`config.mk`:
```
export PLATFORM = asap7
export DESIGN_NAME = btfly_2_pair_buffer
export DESIGN_NICKNAME = d
export VERILOG_FILES = /design/src/rtl/btfly_2_pair_buffer.sv
export SDC_FILE = /design/constraint.sdc
export NUM_CORES = 1
export LEC_CHECK = 0
export BUFFER_PORTS_ARGS = -buffer_cell BUFx4_ASAP7_75t_R
export CORE_MARGIN = 1
export CORE_UTILIZATION = 55
export CORNER = BC
export DETAILED_ROUTE_END_ITERATION = 8
export GPL_TIMING_DRIVEN = 0
export PLACE_DENSITY = 0.78
export SETUP_SLACK_MARGIN = 40.0
export SYNTH_ARGS = -nofsm -noshare
export SYNTH_HDL_FRONTEND = slang
export SYNTH_SLANG_ARGS = --single-unit
```
`constraint.sdc`:
```
# times in ps, capacitances in fF
create_clock -name i_clock -period 200 [get_ports i_clock]
set_clock_uncertainty 5 [all_clocks]
set_input_delay 20 -clock i_clock [delete_from_list [all_inputs] [get_ports i_clock]]
set_output_delay 20 -clock i_clock [all_outputs]
set_load 5 [all_outputs]
```
`src/rtl/btfly_2_pair_buffer.sv`:
```
// Input pairing stage for the radix-2 butterfly: buffers the first DEPTH samples
// of each 2*DEPTH block and emits registered (x[k], x[k+DEPTH]) operand pairs.
module btfly_2_pair_buffer #(
   parameter int NB_DATA = 8,
   parameter int DEPTH   = 4
) (
   input  logic               i_clock,
   input  logic               i_rst_n,
   input  logic               i_valid,
   input  logic               i_sync,
   input  logic [NB_DATA-1:0] i_data_r,
   input  logic [NB_DATA-1:0] i_data_i,
   output logic               o_valid,
   output logic               o_first,
   output logic               o_last,
   output logic [NB_DATA-1:0] o_data0_r,
   output logic [NB_DATA-1:0] o_data0_i,
   output logic [NB_DATA-1:0] o_data1_r,
   output logic [NB_DATA-1:0] o_data1_i
);

   localparam int NB_CNT  = $clog2(2 * DEPTH);
   localparam int NB_ADDR = (DEPTH > 1) ? $clog2(DEPTH) : 1;

   localparam logic [NB_CNT-1:0] CNT_ZERO = {NB_CNT{1'b0}};
   localparam logic [NB_CNT-1:0] CNT_ONE  = {{(NB_CNT-1){1'b0}}, 1'b1};
   localparam logic [NB_CNT-1:0] CNT_HALF = NB_CNT'(DEPTH);
   localparam logic [NB_CNT-1:0] CNT_LAST = NB_CNT'(2 * DEPTH - 1);

   logic [NB_CNT-1:0]  cnt_r;
   logic [NB_CNT-1:0]  idx_s;
   logic [NB_CNT-1:0]  cnt_next_s;
   logic               pair_s;
   logic               wr_en_s;
   logic               pair_en_s;
   logic               first_s;
   logic               last_s;
   logic [NB_ADDR-1:0] wr_addr_s;
   logic [NB_ADDR-1:0] rd_addr_s;
   logic [NB_DATA-1:0] rd_data_r_s;
   logic [NB_DATA-1:0] rd_data_i_s;

   // Buffer is deliberately left unreset; every entry is refilled before it is read.
   logic [NB_DATA-1:0] mem_re_r [DEPTH];
   logic [NB_DATA-1:0] mem_im_r [DEPTH];

   logic               valid_r;
   logic               first_r;
   logic               last_r;
   logic [NB_DATA-1:0] data0_re_r;
   logic [NB_DATA-1:0] data0_im_r;
   logic [NB_DATA-1:0] data1_re_r;
   logic [NB_DATA-1:0] data1_im_r;

   // Effective block index, phase decode and next counter value.
   always_comb begin
      idx_s      = cnt_r;
      cnt_next_s = CNT_ZERO;
      if (i_valid && i_sync) begin
         idx_s = CNT_ZERO;
      end else begin
         idx_s = cnt_r;
      end
      if (idx_s == CNT_LAST) begin
         cnt_next_s = CNT_ZERO;
      end else begin
         cnt_next_s = idx_s + CNT_ONE;
      end
      pair_s    = (idx_s >= CNT_HALF);
      wr_en_s   = i_valid && !pair_s;
      pair_en_s = i_valid && pair_s;
      first_s   = (idx_s == CNT_HALF);
      last_s    = (idx_s == CNT_LAST);
      wr_addr_s = NB_ADDR'(idx_s);
      rd_addr_s = NB_ADDR'(idx_s - CNT_HALF);
   end

   // Fill and pair phases never coincide, so the read needs no write bypass.
   assign rd_data_r_s = mem_re_r[rd_addr_s];
   assign rd_data_i_s = mem_im_r[rd_addr_s];

   // Block position counter; only accepted samples advance it.
   always_ff @(posedge i_clock or negedge i_rst_n) begin
      if (!i_rst_n) begin
         cnt_r <= CNT_ZERO;
      end else if (i_valid) begin
         cnt_r <= cnt_next_s;
      end else begin
         cnt_r <= cnt_r;
      end
   end

   // First-half sample storage.
   always_ff @(posedge i_clock) begin
      if (wr_en_s) begin
         mem_re_r[wr_addr_s] <= i_data_r;
         mem_im_r[wr_addr_s] <= i_data_i;
      end
   end

   // Registered operand pair; data and markers hold across gaps.
   always_ff @(posedge i_clock or negedge i_rst_n) begin
      if (!i_rst_n) begin
         valid_r    <= 1'b0;
         first_r    <= 1'b0;
         last_r     <= 1'b0;
         data0_re_r <= {NB_DATA{1'b0}};
         data0_im_r <= {NB_DATA{1'b0}};
         data1_re_r <= {NB_DATA{1'b0}};
         data1_im_r <= {NB_DATA{1'b0}};
      end else begin
         valid_r <= pair_en_s;
         if (pair_en_s) begin
            first_r    <= first_s;
            last_r     <= last_s;
            data0_re_r <= rd_data_r_s;
            data0_im_r <= rd_data_i_s;
            data1_re_r <= i_data_r;
            data1_im_r <= i_data_i;
         end
      end
   end

   assign o_valid   = valid_r;
   assign o_first   = first_r;
   assign o_last    = last_r;
   assign o_data0_r = data0_re_r;
   assign o_data0_i = data0_im_r;
   assign o_data1_r = data1_re_r;
   assign o_data1_i = data1_im_r;

endmodule

```
==> results.yml, run 1 <==
run_status:
  outcome: "complete, no violations"
clocking:
  clockRootBuffer: "BUFx4"
  cts_num_sinks: 102
  cts_made_buffers: 9
  h-tree-depth: 3
  path_clk_slew_ps: 23
  insertion_delay_ps: 50
  cts_tree: "done"
  clk_path_buf_depth: 2
floorplanning:
  coreArea_um2: 118
  die_area_um2: 168
  die_w_um: 13.0
  rows: 40
  fp.dieH_um: 13.0
  ios: 55
  start_util_pct: 56.3
sta:
  setup-violations-final: 0
  fin_tns_setup_ps: 0
  maxSlewViolCount: 0
  grt_setup_unrepaired: "true"
  worst_slew_pin_slew_ps: 126
  fin_crit_ps: 185
  timing_hold_violations_final: 0
  finalCritPeriodShare_pct: 92.7
  max_freq_mhz: 5400
  slew_headroom_pct: 60.6
finish:
  areaGrowthSynthToFinish_pct: 36.9
  fillCellCount: 510
  design_area_um2: 90.8
  num_antenna_cells: 0
  fin_nets: 651
  final_layout_size_suffix_gt1_share_pct: 53.8
synth:
  ys_top_cells_by_area: "DFFHQNx1 28%, DFFASRHQNx1 22%, OA21x2 8.0%"
  syn_area_per_cell_um2: 0.145
  synth_top_cell_by_area: "DFFHQNx1"
  synth_seq_area_share_pct: 49.9
  synth_fa_ha_area_share_pct: 0
  synth_comb_area_leader: "compound AO/OA/AOI/OAI gates"
  syn_inst: 458
  async_flop_share_pct: 37.3
  synth-simple-area-share_pct: 16.9
  ys_ff_latch: 102
  synth_compound_area_share_pct: 24.9
  synth.top_cell.area_share_pct: 28.2
  ys.flop_type: "DFFHQNx1"
  syn_area_um2: 66.3
  synth.distinct_cells: 31
  yosys.area_share.xor_xnor_pct: 0
  yosysWarnings: 1
detailed_routing:
  dr_wl_m4_um: 188
  maxUsedRoutingLayer: "M5"
  wl_per_cell_um: 2.27
  drt-m2-wl_um: 540
  vias: 4931
  m3_length_um: 843
  avgViaCountPerCell: 6.89
  ant_nets: 0
  drtIter0Drc: 106
  drt_pass1_iterations: 4
  drt_drc_violations_left: 0
  wl_um: 1630
place:
  place_congestion: 0.578
  dpl-instance-area_um2: 76.0
  dpl.hpwl_um: 955
  io_buffer_count: 52
global_routing:
  track_usage_pct: 11.6
  grt_overflow_total: 0
  grt_pass1_wl_um: 2410
  grt_max_degree: 39
  grt_pass1_vias: 4670
critical_path:
  cp_slowest_cell: "DFFASRHQNx1"
  crit_arrival_ps: 222
  required_ps: 237
  path_common_cell: "BUFx6f"
  start_kind: "flip-flop"
  cp_max_fo: 5
  cp-end-kind: "flip-flop"
  critPathMaxStageDelay_ps: 57
  critPathKind: "reg -> reg"
  crit_chain: "BUFx6f -> OR5x1 -> BUFx6f -> BUFx12f -> NAND2x2 -> OA21x2"
power_and_ir_drop:
  total_power_mw: 3.47
  intPower_mw: 2.30
  swShare_pct: 33.6
  combPwrFrac_pct: 43.2
  seqPwrFrac_pct: 43.1
  clockPowerShare_pct: 13.7
  power_per_cell_area_mw_per_mm2: 38200
  switchingPower_mw: 1.17
  vdd_drop_max_v: 0.0198
  p_leak_nw: 59.5
min_path:
  min_path_type: "in -> reg"
job:
  cap_violations: 0
## per-layer routing
layer	GRT usage, %	vias to the layer above
M1	-	1823
M2	25.5	2721
M3	24.8	329
M4	3.35	58
M5	3.06	0
M6	0	0
M7	0	-
## synthesized netlist by cell type (14+ instances only)
master,instances
OA21x2,52
DFFASRHQNx1,38
AO21x1,40
OR2x2,27
NAND2x1,35
AND2x2,22
OAI21x1,15
INVx1,39
NOR2x1,33
AO221x1,14
DFFHQNx1,64
## worst max-delay path: cells and delay by family (launching register included)
family / cells / cell delay [ps]
AOI/OAI and AO/OA: 1 / 16
DFF: 1 / 57
buffers and inverters: 3 / 55
and+or+nand+nor: 2 / 41
## final cells by class
cell class / instances / area, um^2 / area share, %
multi-input cells: 278 / 31.4 / 34.6
inverters: 43 / 2.06 / 2.27
tie cells: 38 / 1.66 / 1.83
repair buffers: 125 / 13.1 / 14.4
flip-flops and latches: 102 / 33.1 / 36.4
plain buffers: 34 / 5.28 / 5.82
clock inverters: 4 / 0.321 / 0.353
well taps: 80 / 2.33 / 2.57
clock buffers: 12 / 1.56 / 1.72
## state kept, by name, indices dropped and copies added, names as in the netlist
signal	count
o_data0_r	8
mem_re_r	32
mem_im_r	32
o_first	1
o_data0_i	8
o_data1_r	8
cnt_r	3
o_valid	1
o_last	1
o_data1_i	8
## through the flow
step	std cells	hold WS (ps)	setup slack, ps	util [%]
global placement	627	29.2	12.6	64.5
global route	716	2.37	12.2	77.0
detailed placement	627	29.4	11.2	64.5
CTS	709	3.45	17.6	74.1
floorplan	495	-1.90	22.2	-
finish	716	4.17	14.6	77.0
## repair_timing
| item | CTS | global route |
|---|---|---|
| endpoints found under the hold margin | 121 | 0 |
| setup endpoints to repair | 95 | 100 |
| setup buffers | 18 | 5 |
| gates resized for setup | 91 | 51 |
| pin swaps | 16 | 15 |
| hold buffers | 38 | 0 |
| cloned | 10 | 2 |
## cell families after synthesis
group | after synthesis
simple gates | 126
other cells | 1
compound gates | 152
flops | 102
buf+inv | 77
## worst paths after layout
path	startpoint	to	slack (ps)	cells after the start
max in group asynchronous	i_rst_n	o_data1_i[0]	151	3
worst min register to register	o_data0_i[7]	o_data0_i[7]	34	1
worst min-delay path	i_data_i[2]	o_data1_i[2]	4	4
min in group asynchronous	i_rst_n	o_data1_r[3]	13	3
worst max-delay path	cnt_r[1]	mem_im_r[2][2]	15	6
worst max register to register	cnt_r[1]	mem_im_r[2][2]	15	6
## power by group through the flow
| stage | logic [mW] | registers [mW] | clock network, mW |
|---|---|---|---|
| 2_1_floorplan | 1.02 | 1.46 | 0 |
| 3_3_place_gp | 1.31 | 1.47 | 0 |
| 3_5_place_dp | 1.33 | 1.48 | 0 |
| 4_1_cts | 1.44 | 1.48 | 0.473 |
| 5_1_grt | 1.55 | 1.51 | 0.492 |
| 6_report | 1.50 | 1.50 | 0.475 |
## placed cells by master, fill, tap and decap left out, types with 12 or more instances in the layout
| cell | netlist | layout |
|---|---|---|
| AND2x4 | 1 | 20 |
| BUFx12f | 1 | 12 |
| AO221x1 | 14 | 14 |
| OAI21x1 | 15 | 15 |
| NAND2x1 | 35 | 19 |
| NAND2x2 | 0 | 16 |
| OAI22x1 | 13 | 13 |
| AO21x1 | 40 | 40 |
| OR2x2 | 27 | 27 |
| INVx1 | 39 | 38 |
| BUFx6f | 8 | 35 |
| BUFx4 | 0 | 61 |
| OA21x2 | 52 | 52 |
| AO21x2 | 13 | 13 |
| BUFx3 | 12 | 15 |
| DFFHQNx1 | 64 | 64 |
| DFFASRHQNx1 | 38 | 38 |
| TIEHIx1 | 1 | 38 |
| NOR2x2 | 0 | 28 |
| BUFx2 | 12 | 40 |
Power figures use the tool's default switching activity.
==> inputs of run 2 (changes only) <==
--- a/config.mk
+++ b/config.mk
@@ -9,6 +9,7 @@
 export CORE_MARGIN = 1
 export CORE_UTILIZATION = 55
 export CORNER = BC
+export CTS_BUF_LIST = BUFx16f_ASAP7_75t_R
 export DETAILED_ROUTE_END_ITERATION = 8
 export GPL_TIMING_DRIVEN = 0
 export PLACE_DENSITY = 0.78
==> run 2 against run 1 <==
- via count stayed put
- largest power group is now combinational cells
- largest cell class unchanged
- critical path type unchanged
- final area is 1.5% higher
- count of clock-buffer cells in the layout is 3 lower
==> results.yml, run 2 (synthesis results as in run 1) <==
clocking:
  clockRootBuffer: "BUFx16f"
  h-tree-depth: 3
  clk_path_buf_depth: 2
  cts_num_sinks: 102
  cts_made_buffers: 9
  insertion_delay_ps: 40
  cts_tree: "done"
  path_clk_slew_ps: 14
global_routing:
  grt_max_degree: 39
  grt_overflow_total: 0
  grt_pass1_vias: 4625
  track_usage_pct: 12.1
  grt_pass1_wl_um: 2480
floorplanning:
  ios: 55
  rows: 40
  coreArea_um2: 118
  die_w_um: 13.0
  die_area_um2: 168
  start_util_pct: 56.3
  fp.dieH_um: 13.0
finish:
  num_antenna_cells: 0
  design_area_um2: 92.1
  final_cell_mix: "64 x DFFHQNx1, 53 x BUFx4, 52 x OA21x2, 40 x AO21x1, 39 x INVx1"
  reg_top3: "mem_im_r x32, mem_re_r x32"
  areaGrowthSynthToFinish_pct: 38.9
  final_common_cell: "DFFHQNx1"
  final_layout_size_suffix_gt1_share_pct: 53.3
  finalNonFillerCells: 705
  fin_nets: 640
sta:
  grt_setup_unrepaired: "true"
  max_freq_mhz: 5240
  setup-violations-final: 0
  maxSlewViolCount: 0
  fin_crit_ps: 191
  slew_headroom_pct: 77.3
  worst_slew_pin_slew_ps: 72.6
  timing_hold_violations_final: 0
  finalCritPeriodShare_pct: 95.5
  fin_tns_setup_ps: 0
place:
  dpl.hpwl_um: 955
  place_congestion: 0.578
  io_buffer_count: 52
  dp.cells: 627
  dpl-instance-area_um2: 76.0
power_and_ir_drop:
  vdd_drop_max_v: 0.0240
  p_leak_nw: 61.7
  power_per_cell_area_mw_per_mm2: 40900
detailed_routing:
  drtIter0Drc: 75
  wl_um: 1650
  wl_per_cell_um: 2.34
  ant_nets: 0
  drt_drc_violations_left: 0
  drt_pass1_iterations: 4
  avgViaCountPerCell: 6.99
  vias: 4931
critical_path:
  start_kind: "flip-flop"
  cp_max_fo: 7
  required_ps: 223
  critPathBufInv: 4
  cp_slowest_cell: "DFFASRHQNx1"
  crit_arrival_ps: 214
  critPathMaxStageDelay_ps: 43
  crit_chain: "BUFx3 -> INVx2 -> OR5x1 -> BUFx6f -> BUFx12f -> NAND2x1 -> OA21x2"
  cp-end-kind: "flip-flop"
  critPathKind: "reg -> reg"
  critical-path-top-delay-family: "buffers and inverters"
  rrSetupSlack_ps: 9
job:
  cap_violations: 0
min_path:
  min_path_type: "in -> reg"
run_status:
  outcome: "complete, no violations"
[run 2: changes by cell type in the layout (fill, tap and decap cells not counted), moves of 3 or more]
cell     previous run  this run
BUFx2              40        20
BUFx16f             0         9
BUFx4              61        53
NAND2x1            19        13
NAND2x2            16        22
BUFx3              15        20
BUFx12f            12        15
NOR2x1              5         8
NOR2x2             28        25
[run 2: final cells by class]
class | instances | area [um^2]
plain buffers | 34 | 5.76
clock buffers | 9 | 2.89
clock inverters | 7 | 0.481
fillers | 488 | 25.7
inverters | 43 | 2.06
multi-input cells | 278 | 31.4
flip-flops and latches | 102 | 33.1
well taps | 80 | 2.33
tie cells | 38 | 1.66
repair buffers | 114 | 12.4
[run 2: per-stage QoR]
stage | setup slack (ps) | hold slack [ps] | power, mW | util, %
2_1_floorplan | 22.2 | -1.90 | 2.48 | -
3_3_place_gp | 12.6 | 29.2 | 2.79 | 64.5
3_5_place_dp | 11.2 | 29.4 | 2.80 | 64.5
4_1_cts | 18.3 | 0.0430 | 3.70 | 75.8
5_1_grt | 10.1 | 0.287 | 3.85 | 78.2
6_report | 9.02 | 1.16 | 3.76 | 78.2
[run 2: report_power, final]
group          switching (mW)  total [mW]  internal, mW
Sequential              0.234        1.50          1.27
Clock                   0.313       0.737         0.424
Combinational           0.676        1.52         0.846
Total                    1.22        3.76          2.54
[run 2: repair_timing]
action / CTS / global route
resized for setup: 107 / 48
setup endpoints to repair: 93 / 100
gates cloned: 14 / 1
hold buffers: 17 / 2
endpoints found under the hold margin: 79 / 5
pin swaps: 11 / 24
setup buffers: 26 / 2
[run 2: path summary, 6_finish.rpt]
path / start / endpoint / cells after the start
setup / recovery: cnt_r[1] / mem_re_r[1][5] / 7
hold / removal: i_data_i[0] / mem_im_r[1][0] / 2
setup reg to reg: cnt_r[1] / mem_re_r[1][5] / 7
hold reg to reg: o_data0_i[7] / o_data0_i[7] / 1
max in group asynchronous: i_rst_n / o_data1_i[0] / 3
min in group asynchronous: i_rst_n / o_data1_r[0] / 3
[run 2: layer usage]
| metal | vias to the layer above | wire length [um] | track usage, % |
|---|---|---|---|
| M7 | - | 0 | 0 |
| M3 | 395 | 852 | 25.7 |
| M6 | 0 | 0 | 0 |
| M5 | 0 | 48 | 3.21 |
| M2 | 2685 | 541 | 26.9 |
| M4 | 50 | 209 | 3.11 |
| M1 | 1801 | - | - |
==> inputs of run 3 (changes only) <==
--- a/config.mk
+++ b/config.mk
@@ -5,14 +5,15 @@
 export SDC_FILE = /design/constraint.sdc
 export NUM_CORES = 1
 export LEC_CHECK = 0
+export ABC_AREA = 0
 export BUFFER_PORTS_ARGS = -buffer_cell BUFx4_ASAP7_75t_R
 export CORE_MARGIN = 1
-export CORE_UTILIZATION = 55
+export CORE_UTILIZATION = 53
 export CORNER = BC
 export CTS_BUF_LIST = BUFx16f_ASAP7_75t_R
 export DETAILED_ROUTE_END_ITERATION = 8
 export GPL_TIMING_DRIVEN = 0
-export PLACE_DENSITY = 0.78
+export PLACE_DENSITY = 0.79
 export SETUP_SLACK_MARGIN = 40.0
 export SYNTH_ARGS = -nofsm -noshare
 export SYNTH_HDL_FRONTEND = slang
==> constraint.sdc (replaced) <==
# times in ps, capacitances in fF
create_clock -name i_clock -period 167 [get_ports i_clock]
set_clock_uncertainty 5 [all_clocks]
set_input_delay 16.7 -clock i_clock [delete_from_list [all_inputs] [get_ports i_clock]]
set_output_delay 16.7 -clock i_clock [all_outputs]
set_load 5 [all_outputs]
==> run 3 against run 2 <==
- the flow now finishes with violations (setup timing)
- flip-flop and latch count unchanged
- critical path type unchanged
- fmax up 2.0%
- worst hold slack better by 2.5 ps
- first-iteration DRC count up 43%
- die area up 3.2%
- via count up 0.49%
==> results.yml, run 3 (synthesis results as in run 1) <==
finish:
  fin_nets: 656
  reg_top3: "mem_im_r x32, mem_re_r x32"
  areaGrowthSynthToFinish_pct: 41.7
  final_layout_size_suffix_gt1_share_pct: 54.8
  final_cell_mix: "64 x DFFHQNx1, 63 x BUFx6f, 52 x OA21x2, 44 x BUFx3, 40 x AO21x1"
  num_antenna_cells: 0
  final_common_cell: "DFFHQNx1"
clocking:
  path_clk_slew_ps: 11
  h-tree-depth: 3
  cts_made_buffers: 9
  cts_tree: "done"
  insertion_delay_ps: 38
  cts_num_sinks: 102
  clk_path_buf_depth: 2
  clockRootBuffer: "BUFx16f"
critical_path:
  cp_slowest_cell: "DFFASRHQNx1"
  critPathKind: "reg -> reg"
  r2r-start: "cnt_r[1]"
  cp-startpoint: "cnt_r[1]"
  cp_max_fo: 6
  cp-end-kind: "flip-flop"
  required_ps: 190
  crit_chain: "BUFx3 -> INVx3 -> OR5x1 -> BUFx6f -> BUFx6f -> NAND2x1 -> OA21x2"
  r2r_end: "mem_im_r[1][6]"
  start_kind: "flip-flop"
  rrSetupSlack_ps: -20
  path_common_cell: "BUFx6f"
  critPathMaxStageDelay_ps: 50
  r2r_cells: 7
  crit_arrival_ps: 210
power_and_ir_drop:
  switchingPower_mw: 1.51
  swShare_pct: 31.6
  total_power_mw: 4.78
  p_leak_nw: 63.0
  seqPwrFrac_pct: 37.6
  intPower_mw: 3.27
  combPwrFrac_pct: 43.2
  vdd_drop_max_v: 0.0359
  clockPowerShare_pct: 19.2
  power_per_cell_area_mw_per_mm2: 50800
detailed_routing:
  wl_um: 1600
  drt_pass1_iterations: 4
  ant_nets: 0
  drtIter0Drc: 107
  vias: 4955
  wl_per_cell_um: 2.22
  avgViaCountPerCell: 6.85
  drt_drc_violations_left: 0
floorplanning:
  die_area_um2: 174
  die_w_um: 13.2
  coreArea_um2: 123
  rows: 41
  start_util_pct: 53.8
  ios: 55
  fp.dieH_um: 13.2
job:
  cap_violations: 0
sta:
  max_freq_mhz: 5340
  timing_hold_violations_final: 0
  grt_setup_unrepaired: "true"
  fin_ws_ps: -20.2
  worst_slew_pin_slew_ps: 61.8
  holdWs_ps: 3.62
  fin_crit_ps: 187
  maxSlewViolCount: 0
  setup-violations-final: 80
  finalCritPeriodShare_pct: 112
  slew_headroom_pct: 80.7
global_routing:
  track_usage_pct: 11.0
  grt_pass1_vias: 4587
  grt_pass1_wl_um: 2390
  grt_overflow_total: 0
  grt_max_degree: 22
min_path:
  min_path_type: "in -> reg"
  min-delay-start: "i_data_i[0]"
  worstHoldEndpoint: "o_data1_i[0]"
  holdPathStages: 3
place:
  dpl.hpwl_um: 932
  place_congestion: 0.561
  pre_cts_slack_ps: -21.3
  io_buffer_count: 52
run_status:
  violations: "setup timing"
  outcome: "complete, but fails checks"
==> run 3: cell types whose count changed in the layout (fill, tap and decap cells not counted), moves of 2 or more <==
cell / previous run / this run
BUFx4: 53 / 17
NAND2x2: 22 / 14
BUFx2: 20 / 23
NAND2x1: 13 / 21
BUFx6f: 33 / 63
INVx4: 3 / 1
INVx2: 4 / 14
INVx1: 39 / 30
BUFx12f: 15 / 11
BUFx3: 20 / 44
==> run 3: layout make-up <==
type                            instances  area (um^2)
Multi-Input combinational cell        278         31.0
Fill cell                             520         29.2
Sequential cell                       102         33.1
Tie cell                               38         1.66
Clock inverter                          6        0.335
Timing Repair Buffer                  130         14.4
Buffer                                 34         5.63
Clock buffer                           10         3.21
Inverter                               43         2.22
Tap cell                               82         2.39
==> run 3: timing repair <==
| item | 4_1_cts | 5_1_grt |
|---|---|---|
| resized for setup | 106 | 86 |
| hold buffers | 21 | 0 |
| endpoints found under the hold margin | 104 | 0 |
| setup endpoints to repair | 136 | 137 |
| gates cloned | 11 | 4 |
| pin swaps | 3 | 12 |
| setup buffers | 26 | 16 |
==> run 3: worst max path at each step <==
stage / end / cells past startpoint
finish: mem_im_r[1][6] / 7
global route: mem_im_r[1][0] / 7
CTS: mem_im_r[2][0] / 6
detailed placement: mem_re_r[2][4] / 6
global placement: mem_re_r[2][5] / 6
floorplan: mem_im_r[2][0] / 7
==> run 3: stage by stage <==
step           TNS, ps  area [um^2]  instances  util [%]
2_1_floorplan     -273         69.7        495         -
3_3_place_gp      -842         77.4        629      62.8
3_5_place_dp      -909         77.4        629      62.8
4_1_cts           -504         88.7        703      72.0
5_1_grt          -1031         94.0        723      76.3
6_report         -1048         94.0        723      76.3
==> run 3: critical path: cells and delay by family (launching register included) <==
| family | cells | cell delay, ps |
|---|---|---|
| buffers and inverters | 4 | 61 |
| AND/OR/NAND/NOR | 2 | 42 |
| AO/OA/AOI/OAI | 1 | 17 |
| flip-flops | 1 | 50 |
==> run 3: layer usage <==
metal	routed length, um	GRT usage, %	vias up	share of wire, %
M4	183	3.39	48	11
M6	0	0	0	0
M3	814	22.6	315	51
M5	40	3.37	0	2.5
M7	0	0	-	0
M1	-	-	1833	-
M2	563	24.7	2759	35
==> run 3: power groups by stage <==
stage / Combinational (mW) / Sequential (mW) / Clock, mW
CTS: 1.85 / 1.75 / 0.921
floorplan: 1.23 / 1.74 / 0
detailed placement: 1.60 / 1.76 / 0
global placement: 1.58 / 1.76 / 0
finish: 2.06 / 1.80 / 0.918
global route: 2.13 / 1.81 / 0.950
